File: config.mk
export PLATFORM = ihp-sg13g2
export DESIGN_NAME = rosc_meas_ctrl_flat
export DESIGN_NICKNAME = d
export VERILOG_FILES = /design/src/rtl/rosc_meas_ctrl_pkg.sv /design/src/rtl/rosc_meas_ctrl_if.sv /design/src/rtl/rosc_cmd_hold.sv /design/src/rtl/rosc_meas_ctrl.sv /design/src/flat_wrapper.sv
export SDC_FILE = /design/constraint.sdc
export NUM_CORES = 1
export LEC_CHECK = 0
export ABC_AREA = 1
export BUFFER_PORTS_ARGS = -buffer_cell sg13g2_buf_2
export CAP_MARGIN = 20
export CORE_MARGIN = 20
export CORE_UTILIZATION = 52
export CTS_CLUSTER_DIAMETER = 80
export DETAILED_ROUTE_END_ITERATION = 7
export GPL_TIMING_DRIVEN = 0
export PLACE_DENSITY = 0.88
export SLEW_MARGIN = 10
export SYNTH_ARGS = -nofsm -noshare
export SYNTH_HDL_FRONTEND = slang
export SYNTH_SLANG_ARGS = --single-unit
export TNS_END_PERCENT = 1
File: constraint.sdc
create_clock -name clk -period 1.5 [get_ports clk]
set_input_delay 0.15 -clock clk [delete_from_list [all_inputs] [get_ports clk]]
set_output_delay 0.15 -clock clk [all_outputs]
set_load 0.01 [all_outputs]
File: src/rtl/rosc_meas_ctrl_pkg.sv
// Shared constants for the ring-oscillator measurement sequencer: parameter defaults
// and the FSM state encoding.
package rosc_meas_ctrl_pkg;

   localparam int HOLD_CYCLES_DEF   = 4;
   localparam int SETTLE_CYCLES_DEF = 4;
   localparam int GATE_W_DEF        = 24;
   localparam int MAX_RETRY_DEF     = 8;

   typedef logic [2:0] state_t;

   localparam state_t ST_IDLE    = 3'd0;
   localparam state_t ST_CLEAR   = 3'd1;
   localparam state_t ST_START   = 3'd2;
   localparam state_t ST_GATE    = 3'd3;
   localparam state_t ST_STOP    = 3'd4;
   localparam state_t ST_SETTLE  = 3'd5;
   localparam state_t ST_CAPTURE = 3'd6;
   localparam state_t ST_PRESENT = 3'd7;

endpackage

File: src/rtl/rosc_meas_ctrl_if.sv
// Result handshake between the measurement sequencer (master) and the readout logic (slave).
interface rosc_meas_ctrl_if;

   logic [31:0] result;
   logic        result_err;
   logic        result_valid;
   logic        result_ready;

   modport master (output result, result_err, result_valid, input result_ready);
   modport slave  (input result, result_err, result_valid, output result_ready);

endinterface

File: src/rtl/rosc_cmd_hold.sv
// Stretches a one-cycle request into a registered level held for HOLD_CYCLES clk cycles,
// long enough for the timer to sample it on its own oscillator edge.
module rosc_cmd_hold
   import rosc_meas_ctrl_pkg::*;
#(
   parameter int HOLD_CYCLES = HOLD_CYCLES_DEF
) (
   input  logic clk,
   input  logic rst_n,
   input  logic pulse,
   output logic level
);

   localparam int CW = $clog2(HOLD_CYCLES + 1);

   logic [CW-1:0] cnt;

   // NOTE: sequential state uses non-blocking assignments so every flop samples pre-edge values.
   always_ff @(posedge clk or negedge rst_n) begin
      if (!rst_n) begin
         level <= 1'b0;
         cnt   <= '0;
      end else if (pulse) begin
         level <= 1'b1;
         cnt   <= CW'(HOLD_CYCLES - 1);
      end else if (cnt != '0) begin
         cnt <= cnt - 1'b1;
      end else begin
         level <= 1'b0;
      end
   end

endmodule

File: src/rtl/rosc_meas_ctrl.sv
// Sequencer for the ring-oscillator timer: clear/start/gate/stop, then a two-sample
// stability capture of the asynchronous count, presented on a valid/ready port.
module rosc_meas_ctrl
   import rosc_meas_ctrl_pkg::*;
#(
   parameter int HOLD_CYCLES   = HOLD_CYCLES_DEF,
   parameter int SETTLE_CYCLES = SETTLE_CYCLES_DEF,
   parameter int GATE_W        = GATE_W_DEF,
   parameter int MAX_RETRY     = MAX_RETRY_DEF
) (
   input  logic              clk,
   input  logic              rst_n,
   input  logic              go,
   input  logic              continuous,
   input  logic [GATE_W-1:0] gate_cycles,
   output logic              timer_clear,
   output logic              timer_start,
   output logic              timer_stop,
   input  logic [31:0]       elapsed_count,
   output logic              busy,
   rosc_meas_ctrl_if.master  res
);

   typedef logic [GATE_W-1:0] cnt_t;

   localparam cnt_t HOLD_LOAD   = cnt_t'(HOLD_CYCLES - 1);
   localparam cnt_t SETTLE_LOAD = cnt_t'(SETTLE_CYCLES - 1);
   // Two priming cycles fill s0/s1 before the first of MAX_RETRY comparisons.
   localparam cnt_t CAP_LOAD    = cnt_t'(MAX_RETRY + 2);
   localparam cnt_t CAP_CMP     = cnt_t'(MAX_RETRY);
   localparam cnt_t CNT_ONE     = cnt_t'(1);

   state_t      state, state_nxt;
   cnt_t        cnt, cnt_nxt;
   cnt_t        gate_len;
   logic [31:0] s0, s1;
   logic [31:0] result_q;
   logic        err_q;
   logic        cnt_zero;
   logic        samples_match;

   assign cnt_zero      = (cnt == '0);
   assign samples_match = (s0 == s1);

   // NOTE: defaults first so every path assigns state_nxt/cnt_nxt and no latch is inferred.
   always_comb begin
      state_nxt = state;
      cnt_nxt   = cnt_zero ? cnt : cnt - 1'b1;
      case (state)
         ST_IDLE: if (go) begin
            state_nxt = ST_CLEAR;
            cnt_nxt   = HOLD_LOAD;
         end
         ST_CLEAR: if (cnt_zero) begin
            state_nxt = ST_START;
            cnt_nxt   = HOLD_LOAD;
         end
         ST_START: if (cnt_zero) begin
            state_nxt = ST_GATE;
            cnt_nxt   = gate_len - 1'b1;
         end
         ST_GATE: if (cnt_zero) begin
            state_nxt = ST_STOP;
            cnt_nxt   = HOLD_LOAD;
         end
         ST_STOP: if (cnt_zero) begin
            state_nxt = ST_SETTLE;
            cnt_nxt   = SETTLE_LOAD;
         end
         ST_SETTLE: if (cnt_zero) begin
            state_nxt = ST_CAPTURE;
            cnt_nxt   = CAP_LOAD;
         end
         ST_CAPTURE: if (cnt <= CAP_CMP && (samples_match || cnt == CNT_ONE)) begin
            state_nxt = ST_PRESENT;
         end
         ST_PRESENT: if (res.result_ready) begin
            state_nxt = continuous ? ST_CLEAR : ST_IDLE;
            cnt_nxt   = HOLD_LOAD;
         end
         default: state_nxt = ST_IDLE;
      endcase
   end

   always_ff @(posedge clk or negedge rst_n) begin
      if (!rst_n) begin
         state    <= ST_IDLE;
         cnt      <= '0;
         gate_len <= '0;
      end else begin
         state <= state_nxt;
         cnt   <= cnt_nxt;
         if (state == ST_IDLE && go)
            gate_len <= (gate_cycles == '0) ? cnt_t'(1) : gate_cycles;
      end
   end

   // s0 samples the asynchronous bus and gets a full cycle to resolve before it is compared.
   always_ff @(posedge clk or negedge rst_n) begin
      if (!rst_n) begin
         s0       <= '0;
         s1       <= '0;
         result_q <= '0;
         err_q    <= 1'b0;
      end else if (state == ST_CAPTURE) begin
         s0 <= elapsed_count;
         s1 <= s0;
         if (state_nxt == ST_PRESENT) begin
            result_q <= s0;
            err_q    <= !samples_match;
         end
      end
   end

   rosc_cmd_hold #(.HOLD_CYCLES(HOLD_CYCLES)) u_clear (
      .clk   (clk),
      .rst_n (rst_n),
      .pulse (state_nxt == ST_CLEAR && state != ST_CLEAR),
      .level (timer_clear)
   );

   rosc_cmd_hold #(.HOLD_CYCLES(HOLD_CYCLES)) u_start (
      .clk   (clk),
      .rst_n (rst_n),
      .pulse (state_nxt == ST_START && state != ST_START),
      .level (timer_start)
   );

   rosc_cmd_hold #(.HOLD_CYCLES(HOLD_CYCLES)) u_stop (
      .clk   (clk),
      .rst_n (rst_n),
      .pulse (state_nxt == ST_STOP && state != ST_STOP),
      .level (timer_stop)
   );

   assign busy             = (state != ST_IDLE);
   assign res.result       = result_q;
   assign res.result_err   = err_q;
   assign res.result_valid = (state == ST_PRESENT);

endmodule

File: src/flat_wrapper.sv
// flat-port wrapper written by rule: the top's interface ports become plain ports
module rosc_meas_ctrl_flat import rosc_meas_ctrl_pkg::*;
#(
   parameter int HOLD_CYCLES   = HOLD_CYCLES_DEF,
   parameter int SETTLE_CYCLES = SETTLE_CYCLES_DEF,
   parameter int GATE_W        = GATE_W_DEF,
   parameter int MAX_RETRY     = MAX_RETRY_DEF
)
  (clk, rst_n, go, continuous, gate_cycles, timer_clear, timer_start, timer_stop, elapsed_count, busy, res_result, res_result_err, res_result_valid, res_result_ready);
  rosc_meas_ctrl_if res_i ();
  input  logic clk;
  input  logic rst_n;
  input  logic go;
  input  logic continuous;
  input  logic [GATE_W-1:0] gate_cycles;
  output logic timer_clear;
  output logic timer_start;
  output logic timer_stop;
  input  logic [31:0] elapsed_count;
  output logic busy;
  output wire logic [$bits(res_i.result)-1:0] res_result;
  output wire logic [$bits(res_i.result_err)-1:0] res_result_err;
  output wire logic [$bits(res_i.result_valid)-1:0] res_result_valid;
  input wire logic [$bits(res_i.result_ready)-1:0] res_result_ready;
  assign res_result = res_i.result;
  assign res_result_err = res_i.result_err;
  assign res_result_valid = res_i.result_valid;
  assign res_i.result_ready = res_result_ready;
  rosc_meas_ctrl #(.HOLD_CYCLES(HOLD_CYCLES), .SETTLE_CYCLES(SETTLE_CYCLES), .GATE_W(GATE_W), .MAX_RETRY(MAX_RETRY)) u_core (.clk(clk), .rst_n(rst_n), .go(go), .continuous(continuous), .gate_cycles(gate_cycles), .timer_clear(timer_clear), .timer_start(timer_start), .timer_stop(timer_stop), .elapsed_count(elapsed_count), .busy(busy), .res(res_i));
endmodule
==> results.py, run 1 <==
metrics = {
    "run_status": {
        "status": "finished, violations left",
        "violations": "max-fanout violations, negative setup slack",
    },
    "sta": {
        "drv_fanout": 1,
        "finalCritPeriodShare_pct": 131,
        "worst_pin_slew_ns": 0.288,
        "grt_setup_unrepaired": "true",
        "hold_violations": 0,
        "period_needed_ns": 1.97,
        "layout_setup_ws_ns": -0.466,
        "setup_violations": 68,
        "fmaxAchievable_mhz": 509,
        "clock_skew_ns": 0.00998,
        "finalMaxSlewViolations": 0,
        "slew_headroom_pct": 88.5,
    },
    "detailed_routing": {
        "vias_per_cell": 7.03,
        "route.detailed.drc": 0,
        "wl_per_cell_um": 35.1,
        "postRouteAntennaNets": 0,
        "firstDrtPassIters": 5,
        "drt_wl_total_um": 39000,
        "drt_iter0_drc": 753,
        "vias": 7812,
    },
    "clock_tree": {
        "cts_inserted_buffers": 49,
        "cts_tree": "built",
        "clk_path_buf_depth": 3,
        "cts_max_level": 5,
        "cts.reportedPaths.clkPinSlew_ns": 0.03,
        "cts.sinks": 160,
        "cts_root_buf": "buf_8",
        "clock_latency_ns": 0.38,
    },
    "grt": {
        "gr-usage-all-layers_pct": 12.1,
        "grt_pass1_wl_um": 54000,
        "grt_max_degree": 17,
        "gr-total-overflow": 0,
        "grt_pass1_vias": 7208,
        "antenna_found_initial": 0,
    },
    "critical_path": {
        "critPathMaxFanout": 4,
        "cp-start-kind": "flop",
        "crit_required_ns": 1.74,
        "cp.arrival_ns": 2.21,
        "r2r_start": "u_core.gate_len[6]$_DFFE_PN0P_",
        "r2r_end": "u_core.cnt[23]$_DFF_PN0_",
        "ff2ff_setup_slack_ns": -0.47,
        "critPathKind": "reg -> reg",
        "r2r.worst_path.cells": 12,
        "worst_setup_path_end_kind": "flop",
    },
    "synthesis": {
        "syn-num-nets": 848,
        "avgSynthCellArea_um2": 16.9,
        "ys_warn_count": 1,
        "synth_flop_cell": "dfrbpq_1",
        "syn_area_um2": 13300,
        "synth-seq-cells": 160,
        "synthCells": 787,
        "ys_types": 30,
        "ys_seq_area_share_pct": 59.0,
    },
    "hold_path": {
        "whs_endpoint": "u_core.u_clear.cnt[1]$_DFFE_PN0P_",
        "hold_depth": 3,
        "worstHoldStart": "continuous",
        "hold_class": "in -> reg",
    },
    "floorplanning": {
        "fp.dieH_um": 200,
        "start_util_pct": 53.8,
        "taps": 0,
        "io-pin-count": 99,
        "die_w_um": 200,
        "rows": 41,
        "design.core.area_um2": 24700,
        "dieArea_um2": 39900,
    },
    "placed_design": {
        "place_congestion": 0.541,
        "dp.cells": 943,
        "placed_area_um2": 14600,
        "port_buffers": 98,
        "place_hpwl_um": 21400,
    },
    "power_and_ir_drop": {
        "powerDensity_nw_per_um2": 958,
        "finalPower_mw": 17.4,
        "ir_drop_v": 0.0125,
        "leakagePower_nw": 602,
    },
    "cells_and_area": {
        "fin_area_um2": 18100,
        "fin_nets": 1174,
        "instances_no_fill": 1111,
        "area_delta_synth_final_pct": 36.5,
        "antenna_cells": 0,
        "drive_above_1_share_pct": 23.0,
    },
    "job": {
        "cap_violations": 0,
    },
}
[critical path: stages (launching register included)]
cell	delay [ns]
dfrbpq_1	0.22
nor2_2	0.10
nand3_1	0.17
nor3_2	0.14
nand4_1	0.20
nor3_2	0.17
nand4_1	0.19
buf_2	0.14
nor3_2	0.16
nand2_2	0.12
nand2_2	0.05
nand3_1	0.09
a21oi_2	0.08
[final cells by class]
cell class / count / area [um^2]
fillers: 877 / 6570
flip-flops and latches: 160 / 7850
repair buffers: 276 / 3050
inverters: 88 / 495
multi-input cells: 505 / 4830
plain buffers: 33 / 392
clock buffers: 49 / 1500
[cell families after synthesis]
group,after synthesis,share of synthesized area (%)
buffers and inverters,122,5.56
AND/OR/NAND/NOR,278,17.0
AO/OA/AOI/OAI,181,13.2
XOR/XNOR,40,4.37
multiplexers,6,0.820
flip-flops,160,59.0
[metal layers]
metal	part of all wire [%]	vias to the layer above	routed length, um	track usage [%]
Metal3	37	701	14600	15.8
Metal4	13	11	5120	1.70
Metal1	-	3393	-	-
Metal5	0.13	-	49	0.0706
Metal2	49	3707	19200	33.0
[how the worst max path moves through the flow]
stage	startpoint	endpoint	slack, ns	depth (start not counted)
finish	u_core.gate_len[6]$_DFFE_PN0P_	u_core.cnt[23]$_DFF_PN0_	-0.47	12
global route	u_core.gate_len[3]$_DFFE_PN0P_	u_core.cnt[23]$_DFF_PN0_	-0.55	13
CTS	u_core.gate_len[1]$_DFFE_PN0P_	u_core.cnt[23]$_DFF_PN0_	-0.29	13
detailed placement	u_core.cnt[12]$_DFF_PN0_	u_core.cnt[9]$_DFF_PN0_	-0.86	15
global placement	rst_n	u_core.res.result[5]$_DFFE_PN0P_	-0.79	1
floorplan	u_core.gate_len[0]$_DFFE_PN0P_	u_core.cnt[23]$_DFF_PN0_	-0.1	12
[where the power goes]
part	switching, mW	internal, mW
logic	2.40	1.82
clock network	1.52	3.16
registers	0.717	7.75
total	4.63	12.7
[Yosys cell counts, types with 3 or more instances]
cell type  count  area, um^2
nand2b_1       5        45.4
nor2_1        83         602
nand2b_2       3        43.5
buf_2          3        27.2
buf_1         30         218
nor3_2         3        49.0
a21oi_1       48         435
nand3_1       10        90.7
o21ai_1      106         962
a22oi_1        9        97.6
nor2_2         4        43.5
nor3_1        14         127
a221oi_1      14         203
nor2b_1        4        36.3
inv_1         88         479
xor2_1        27         392
and2_1         4        36.3
nor4_1        14         152
nand4_1        8        87.1
xnor2_1       13         189
nand2_1      119         864
mux2_1         6         109
dfrbpq_1     160        7840
a21o_1         3        38.1
[cells in the final DEF (no fill, tap or decap), drive strengths merged]
cell type      n
a21o           3
a21oi         49
a221oi        14
a22oi          9
and2           4
and4           1
buf          303
dfrbpq       160
dlygate4sd3   55
inv           88
mux2           6
nand2        121
nand2b         8
nand3         10
nand4          8
nor2          87
nor2b          4
nor3          17
nor4          14
o21ai        106
or2            2
or4            2
xnor2         13
xor2          27
[timing repair]
item,in CTS,in global routing
cloned,0,0
pin swaps,20,26
setup buffers,56,17
gates resized for setup,78,56
hold endpoints to repair,55,0
endpoints found under the setup margin,92,137
hold buffers,55,0
[through the flow]
| stage | util (%) | TNS (ns) | setup WS (ns) | hold slack [ns] |
|---|---|---|---|---|
| 2_1_floorplan | - | -0.336 | -0.0969 | 0.247 |
| 3_3_place_gp | 57.4 | -135.43 | -0.793 | 0.268 |
| 3_5_place_dp | 59.1 | -30.98 | -0.858 | 0.272 |
| 4_1_cts | 72.0 | -12.11 | -0.291 | 0.0233 |
| 5_1_grt | 73.4 | -26.96 | -0.552 | 0.0446 |
| 6_report | 73.4 | -20.09 | -0.466 | 0.0633 |
[registers in the layout (all words and copies together) (netlist names)]
signal,cells
u_core.state,3
u_core.res.result_err,1
u_core.res.result,32
u_core.u_start.cnt,3
u_core.u_stop.level,1
u_core.u_clear.cnt,3
u_core.u_start.level,1
u_core.gate_len,24
u_core.u_stop.cnt,3
u_core.s1,32
u_core.s0,32
u_core.cnt,24
u_core.u_clear.level,1
No activity file was read; power rests on OpenSTA's default activity.
==> run 2: changes to the inputs <==
--- a/config.mk
+++ b/config.mk
@@ -6,7 +6,7 @@
 export NUM_CORES = 1
 export LEC_CHECK = 0
 export ABC_AREA = 1
-export BUFFER_PORTS_ARGS = -buffer_cell sg13g2_buf_2
+export BUFFER_PORTS_ARGS = -buffer_cell sg13g2_buf_4
 export CAP_MARGIN = 20
 export CORE_MARGIN = 20
 export CORE_UTILIZATION = 52
@@ -14,6 +14,7 @@
 export DETAILED_ROUTE_END_ITERATION = 7
 export GPL_TIMING_DRIVEN = 0
 export PLACE_DENSITY = 0.88
+export RECOVER_POWER = 50
 export SLEW_MARGIN = 10
 export SYNTH_ARGS = -nofsm -noshare
 export SYNTH_HDL_FRONTEND = slang
==> run 2 against run 1 <==
Against the previous run:
- the flow still finishes with violations (max-fanout violations, negative setup slack)
- register-to-register slack improved by 0.03 ns
- first-iteration DRC count fell by 1.1%
- critical path depth fell by 1
- cell area rose by 2.7%
- largest cell class unchanged
- die area did not move
- power fell by 1.2%
- global-route usage fell by 0.12 points
- wire length fell by 5.7%
- flip-flop and latch count did not move
==> results.py, run 2 (synthesized netlist as in run 1, its figures left out) <==
metrics = {
    "run_status": {
        "status": "finished, violations left",
        "violations": "max-fanout violations, negative setup slack",
    },
    "sta": {
        "finalCritPeriodShare_pct": 129,
        "clock_skew_ns": 0.0119,
        "layout_setup_ws_ns": -0.436,
        "period_needed_ns": 1.94,
        "fmaxAchievable_mhz": 516,
        "slew_headroom_pct": 88.7,
        "finalMaxSlewViolations": 0,
        "drv_fanout": 1,
        "hold_violations": 0,
        "worst_pin_slew_ns": 0.284,
        "grt_setup_unrepaired": "true",
        "setup_violations": 62,
        "fin_tns_setup_ns": -14.22,
    },
    "grt": {
        "gr-usage-all-layers_pct": 12.0,
        "grt_pass1_wl_um": 53700,
        "grt_max_degree": 17,
        "gr-total-overflow": 0,
        "grt_pass1_vias": 7151,
        "antenna_found_initial": 0,
    },
    "cells_and_area": {
        "drive_above_1_share_pct": 22.8,
        "fin_nets": 1173,
        "most-common-layout-cells": "152 x dfrbpq_1, 110 x nand2_1, 108 x buf_1, 106 x o21ai_1, 104 x buf_4",
        "antenna_cells": 0,
        "layout_commonest_cell": "dfrbpq_1",
        "area_delta_synth_final_pct": 40.3,
    },
    "power_and_ir_drop": {
        "finalPower_mw": 17.1,
        "ir_drop_v": 0.0146,
        "p_int_mw": 12.7,
        "leakagePower_nw": 582,
        "power_switching_share_pct": 26.0,
        "power_frac_comb_pct": 23.7,
        "p_sw_mw": 4.46,
        "powerDensity_nw_per_um2": 921,
        "p_clk_share_pct": 27.0,
        "seqPwrFrac_pct": 49.2,
    },
    "detailed_routing": {
        "postRouteAntennaNets": 0,
        "vias_per_cell": 6.76,
        "wl_metal3_um": 13500,
        "wl_metal2_um": 19300,
        "wl_per_cell_um": 33.1,
        "firstDrtPassIters": 5,
        "drt_iter0_drc": 745,
        "vias": 7502,
        "route.detailed.drc": 0,
        "dr_wl_metal4_um": 3860,
        "drt_wl_total_um": 36700,
    },
    "critical_path": {
        "crit_required_ns": 1.75,
        "critPathMaxFanout": 4,
        "cp.arrival_ns": 2.19,
        "worst_setup_path_end_kind": "flop",
        "cp-start-kind": "flop",
        "critPathKind": "reg -> reg",
    },
    "floorplanning": {
        "start_util_pct": 53.8,
        "dieArea_um2": 39900,
        "die_w_um": 200,
        "design.core.area_um2": 24700,
        "io-pin-count": 99,
        "fp.dieH_um": 200,
        "taps": 0,
        "rows": 41,
    },
    "clock_tree": {
        "clk_path_buf_depth": 3,
        "cts.reportedPaths.clkPinSlew_ns": 0.03,
        "cts_inserted_buffers": 49,
        "cts_tree": "built",
        "clock_latency_ns": 0.37,
        "cts.sinks": 160,
        "cts_max_level": 5,
        "cts_root_buf": "buf_8",
    },
    "placed_design": {
        "place_hpwl_um": 21100,
        "dp_slack_ns": -0.835,
        "port_buffers": 98,
        "place_congestion": 0.539,
    },
    "hold_path": {
        "hold_class": "in -> reg",
    },
    "job": {
        "cap_violations": 0,
    },
}
run 2: area by class of cell:
type | instances | area [um^2]
clock buffer | 49 | 1500
buffer | 33 | 410
inverter | 88 | 497
fill | 855 | 6070
sequential | 160 | 7850
multi-input combinational | 505 | 4830
timing repair buffer | 275 | 3530
run 2: repair_timing:
item | CTS | global route
hold buffers | 55 | 0
setup buffers | 49 | 18
resized for setup | 86 | 46
pin swaps | 18 | 32
endpoints found under the setup margin | 87 | 139
endpoints found under the hold margin | 55 | 0
run 2: power by group through the flow:
| stage | Clock [mW] | Combinational (mW) | Sequential [mW] |
|---|---|---|---|
| after global routing | 4.81 | 4.35 | 8.52 |
| after global placement | 0 | 2.79 | 8.31 |
| final | 4.64 | 4.06 | 8.45 |
| after CTS | 4.58 | 3.55 | 8.35 |
| after floorplan | 0 | 2.09 | 8.22 |
| after detailed placement | 0 | 2.99 | 8.36 |
run 2: stage by stage:
step                cell area [um^2]  hold WS, ns  std cells  utilization [%]
floorplan                      13300        0.247        787                -
detailed placement             15100        0.271        944             61.3
global route                   18600       0.0745       1110             75.4
CTS                            18300       0.0161       1095             74.3
global placement               14700        0.269        885             59.5
finish                         18600       0.0799       1110             75.4
run 2: path summary, 6_finish.rpt:
check / to / slack (ns) / start / cells past startpoint
max in group asynchronous: u_core.res.result[16]$_DFFE_PN0P_ / 0.47 / rst_n / 5
worst max-delay path: u_core.cnt[22]$_DFF_PN0_ / -0.44 / u_core.gate_len[6]$_DFFE_PN0P_ / 11
worst min register to register: u_core.u_start.cnt[2]$_DFFE_PN0P_ / 0.29 / u_core.u_start.cnt[2]$_DFFE_PN0P_ / 2
worst max register to register: u_core.cnt[22]$_DFF_PN0_ / -0.44 / u_core.gate_len[6]$_DFFE_PN0P_ / 11
min in group asynchronous: u_core.cnt[7]$_DFF_PN0_ / 0.44 / rst_n / 3
worst min-delay path: u_core.gate_len[0]$_DFFE_PN0P_ / 0.08 / gate_cycles[0] / 4
run 2: metal layers:
| layer | part of all wire (%) | vias to the layer above | global-route usage [%] |
|---|---|---|---|
| Metal1 | - | 3407 | - |
| Metal2 | 53 | 3548 | 33.3 |
| Metal3 | 37 | 537 | 15.4 |
| Metal4 | 11 | 10 | 1.48 |
| Metal5 | 0.11 | - | 0 |
run 2: worst max-delay path: stages (launching register included):
cell and delay, ns:
dfrbpq_1 0.23, nor2_1 0.16, nand3_1 0.21, nor3_2 0.19, nand4_1 0.18, nor3_2 0.13, nand4_1 0.11, buf_2 0.12
nor3_2 0.13, nand2b_1 0.13, nand3_1 0.13, and2_1 0.10
==> run 3: changes to the inputs <==
--- a/config.mk
+++ b/config.mk
@@ -8,8 +8,10 @@
 export ABC_AREA = 1
 export BUFFER_PORTS_ARGS = -buffer_cell sg13g2_buf_4
 export CAP_MARGIN = 20
+export CELL_PAD_IN_SITES_DETAIL_PLACEMENT = 1
+export CELL_PAD_IN_SITES_GLOBAL_PLACEMENT = 1
 export CORE_MARGIN = 20
-export CORE_UTILIZATION = 52
+export CORE_UTILIZATION = 42
 export CTS_CLUSTER_DIAMETER = 80
 export DETAILED_ROUTE_END_ITERATION = 7
 export GPL_TIMING_DRIVEN = 0
==> run 3 against run 2 <==
Against the previous run:
- the flow still finishes with violations (max-fanout violations, negative setup slack)
- worst hold slack got worse by 0.018 ns
- first-iteration DRC count fell by 35%
- utilization fell by 14 points
- critical path depth rose by 1
- sequential share of layout area fell by 0.43 points
- global-route usage fell by 1.2 points
- die area rose by 19%
- largest cell class unchanged
- highest routed layer unchanged
==> results.py, run 3 (synthesized netlist as in run 1, its figures left out) <==
metrics = {
    "critical_path": {
        "ff2ff_setup_slack_ns": -0.31,
        "crit_required_ns": 1.72,
        "slowest_stage": "dfrbpq_1",
        "worst-path-buf-inv": 4,
        "worst_setup_path_end_kind": "flop",
        "r2r.worst_path.cells": 12,
        "cp.arrival_ns": 2.03,
        "critPathMaxFanout": 8,
        "cp-start-kind": "flop",
        "critPathKind": "reg -> reg",
        "critPathTopFamily": "simple AND/OR/NAND/NOR gates",
        "r2r_start": "u_core.s0[26]$_DFFE_PN0P_",
        "cp_slowest_stage_delay_ns": 0.24,
        "crit_chain": "xnor2_1 -> nand2_1 -> nor4_2 -> nand4_1 -> or2_1 -> nand2_1 -> nand2_2 -> buf_8 -> buf_16 -> buf_8 -> buf_16 -> o21ai_1",
        "r2r_end": "u_core.res.result[19]$_DFFE_PN0P_",
    },
    "sta": {
        "clock_skew_ns": 0.0162,
        "hold_violations": 0,
        "grt_setup_unrepaired": "true",
        "layout_setup_ws_ns": -0.307,
        "setup_violations": 99,
        "fmaxAchievable_mhz": 553,
        "period_needed_ns": 1.81,
        "slew_headroom_pct": 87.4,
        "drv_fanout": 1,
        "finalMaxSlewViolations": 0,
        "finalCritPeriodShare_pct": 120,
        "worst_pin_slew_ns": 0.315,
    },
    "grt": {
        "grt_pass1_wl_um": 57700,
        "gr-total-overflow": 0,
        "gr-usage-all-layers_pct": 10.8,
        "grt_pass1_vias": 7340,
        "antenna_found_initial": 0,
        "grt_max_degree": 17,
    },
    "floorplanning": {
        "start_util_pct": 43.0,
        "dieArea_um2": 47400,
        "fp.dieH_um": 218,
        "rows": 46,
        "design.core.area_um2": 30900,
        "io-pin-count": 99,
        "taps": 0,
        "die_w_um": 218,
    },
    "cells_and_area": {
        "register_area_um2": 7850,
        "area_delta_synth_final_pct": 41.7,
        "multi_input_comb_area_um2": 4860,
        "instances_no_fill": 1104,
        "drive_above_1_share_pct": 23.5,
        "most-common-layout-cells": "153 x dfrbpq_1, 106 x buf_1, 106 x o21ai_1, 105 x nand2_1, 100 x buf_4",
        "layout_commonest_cell": "dfrbpq_1",
        "antenna_cells": 0,
        "fillerInstances": 1878,
        "fin_nets": 1167,
    },
    "detailed_routing": {
        "vias_per_cell": 6.73,
        "wl_metal3_um": 15300,
        "wl_metal2_um": 22900,
        "wl_per_cell_um": 36.8,
        "vias": 7431,
        "postRouteAntennaNets": 0,
        "dr_wl_metal4_um": 2430,
        "route.detailed.drc": 0,
        "drt_iter0_drc": 487,
        "firstDrtPassIters": 5,
        "drt_wl_total_um": 40600,
    },
    "clock_tree": {
        "clk_path_buf_depth": 3,
        "clock_latency_ns": 0.38,
        "cts.reportedPaths.clkPinSlew_ns": 0.03,
        "cts_inserted_buffers": 49,
        "cts_max_level": 5,
        "cts_root_buf": "buf_8",
        "cts.sinks": 160,
        "cts_tree": "built",
    },
    "power_and_ir_drop": {
        "powerDensity_nw_per_um2": 920,
        "leakagePower_nw": 804,
        "finalPower_mw": 17.3,
        "ir_drop_v": 0.0101,
    },
    "placed_design": {
        "dp_slack_ns": -0.895,
        "place_congestion": 0.540,
        "place_hpwl_um": 23600,
        "port_buffers": 98,
        "dp.cells": 942,
    },
    "hold_path": {
        "worstHoldStart": "continuous",
        "whs_endpoint": "u_core.u_clear.level$_DFFE_PN0P_",
        "hold_class": "in -> reg",
        "hold_depth": 3,
    },
    "run_status": {
        "status": "finished, violations left",
        "violations": "max-fanout violations, negative setup slack",
    },
    "job": {
        "cap_violations": 0,
    },
}
-- run 3: changes by cell type in the layout (fill, tap and decap cells not counted), sizes merged --
cell / change
buf: -5
dlygate4sd2: -1
-- run 3: routing by layer --
metal / vias up / GRT usage [%] / share of wire [%]
Metal5: - / 0 / 0.0049
Metal4: 2 / 0.749 / 6.0
Metal3: 342 / 14.4 / 38
Metal2: 3710 / 29.8 / 56
Metal1: 3377 / - / -
-- run 3: how the worst max path moves through the flow --
stage                                              start                                end  slack, ns  cells after the start
after floorplan           u_core.gate_len[0]$_DFFE_PN0P_           u_core.cnt[23]$_DFF_PN0_       -0.1                     12
after CTS                 u_core.gate_len[1]$_DFFE_PN0P_           u_core.cnt[23]$_DFF_PN0_      -0.26                     13
after global routing           u_core.s1[26]$_DFFE_PN0P_  u_core.res.result[19]$_DFFE_PN0P_      -0.41                     12
after detailed placement        u_core.cnt[12]$_DFF_PN0_           u_core.cnt[12]$_DFF_PN0_      -0.90                     15
final                          u_core.s0[26]$_DFFE_PN0P_  u_core.res.result[19]$_DFFE_PN0P_      -0.31                     12
after global placement          u_core.cnt[12]$_DFF_PN0_           u_core.cnt[14]$_DFF_PN0_      -0.46                     12
-- run 3: final cells by class --
cell class	count	area share, %
multi-input combinational	505	25.9
clock buffer	49	8.00
timing repair buffer	269	19.1
buffer	33	2.63
sequential	160	41.7
inverter	88	2.69
-- run 3: report_power, final --
| group | switching [mW] | internal [mW] | total [mW] |
|---|---|---|---|
| logic | 2.39 | 1.78 | 4.17 |
| registers | 0.691 | 7.75 | 8.44 |
| clock network | 1.53 | 3.16 | 4.70 |
-- run 3: timing repair --
item	CTS	global route
pin swaps	18	30
hold buffers	55	0
endpoints found under the hold margin	55	0
setup endpoints to repair	114	145
gates resized for setup	78	71
setup buffers	39	23
-- run 3: worst register-to-register path, stage by stage, from the launching register on --
cell and delay (ns):
dfrbpq_1 0.24, xnor2_1 0.22, nand2_1 0.15, nor4_2 0.11, nand4_1 0.13, or2_1 0.17, nand2_1 0.06, nand2_2 0.08
buf_8 0.10, buf_16 0.09, buf_8 0.08, buf_16 0.08, o21ai_1 0.16
-- run 3: per-stage QoR --
stage	util [%]	cell area [um^2]	setup TNS (ns)	hold slack, ns
after floorplan	-	13300	-0.336	0.247
after global placement	47.6	14700	-20.04	0.269
after detailed placement	48.9	15100	-34.55	0.273
after CTS	59.0	18200	-10.13	0.0292
after global routing	60.9	18800	-24.59	0.0284
final	60.9	18800	-12.20	0.0620
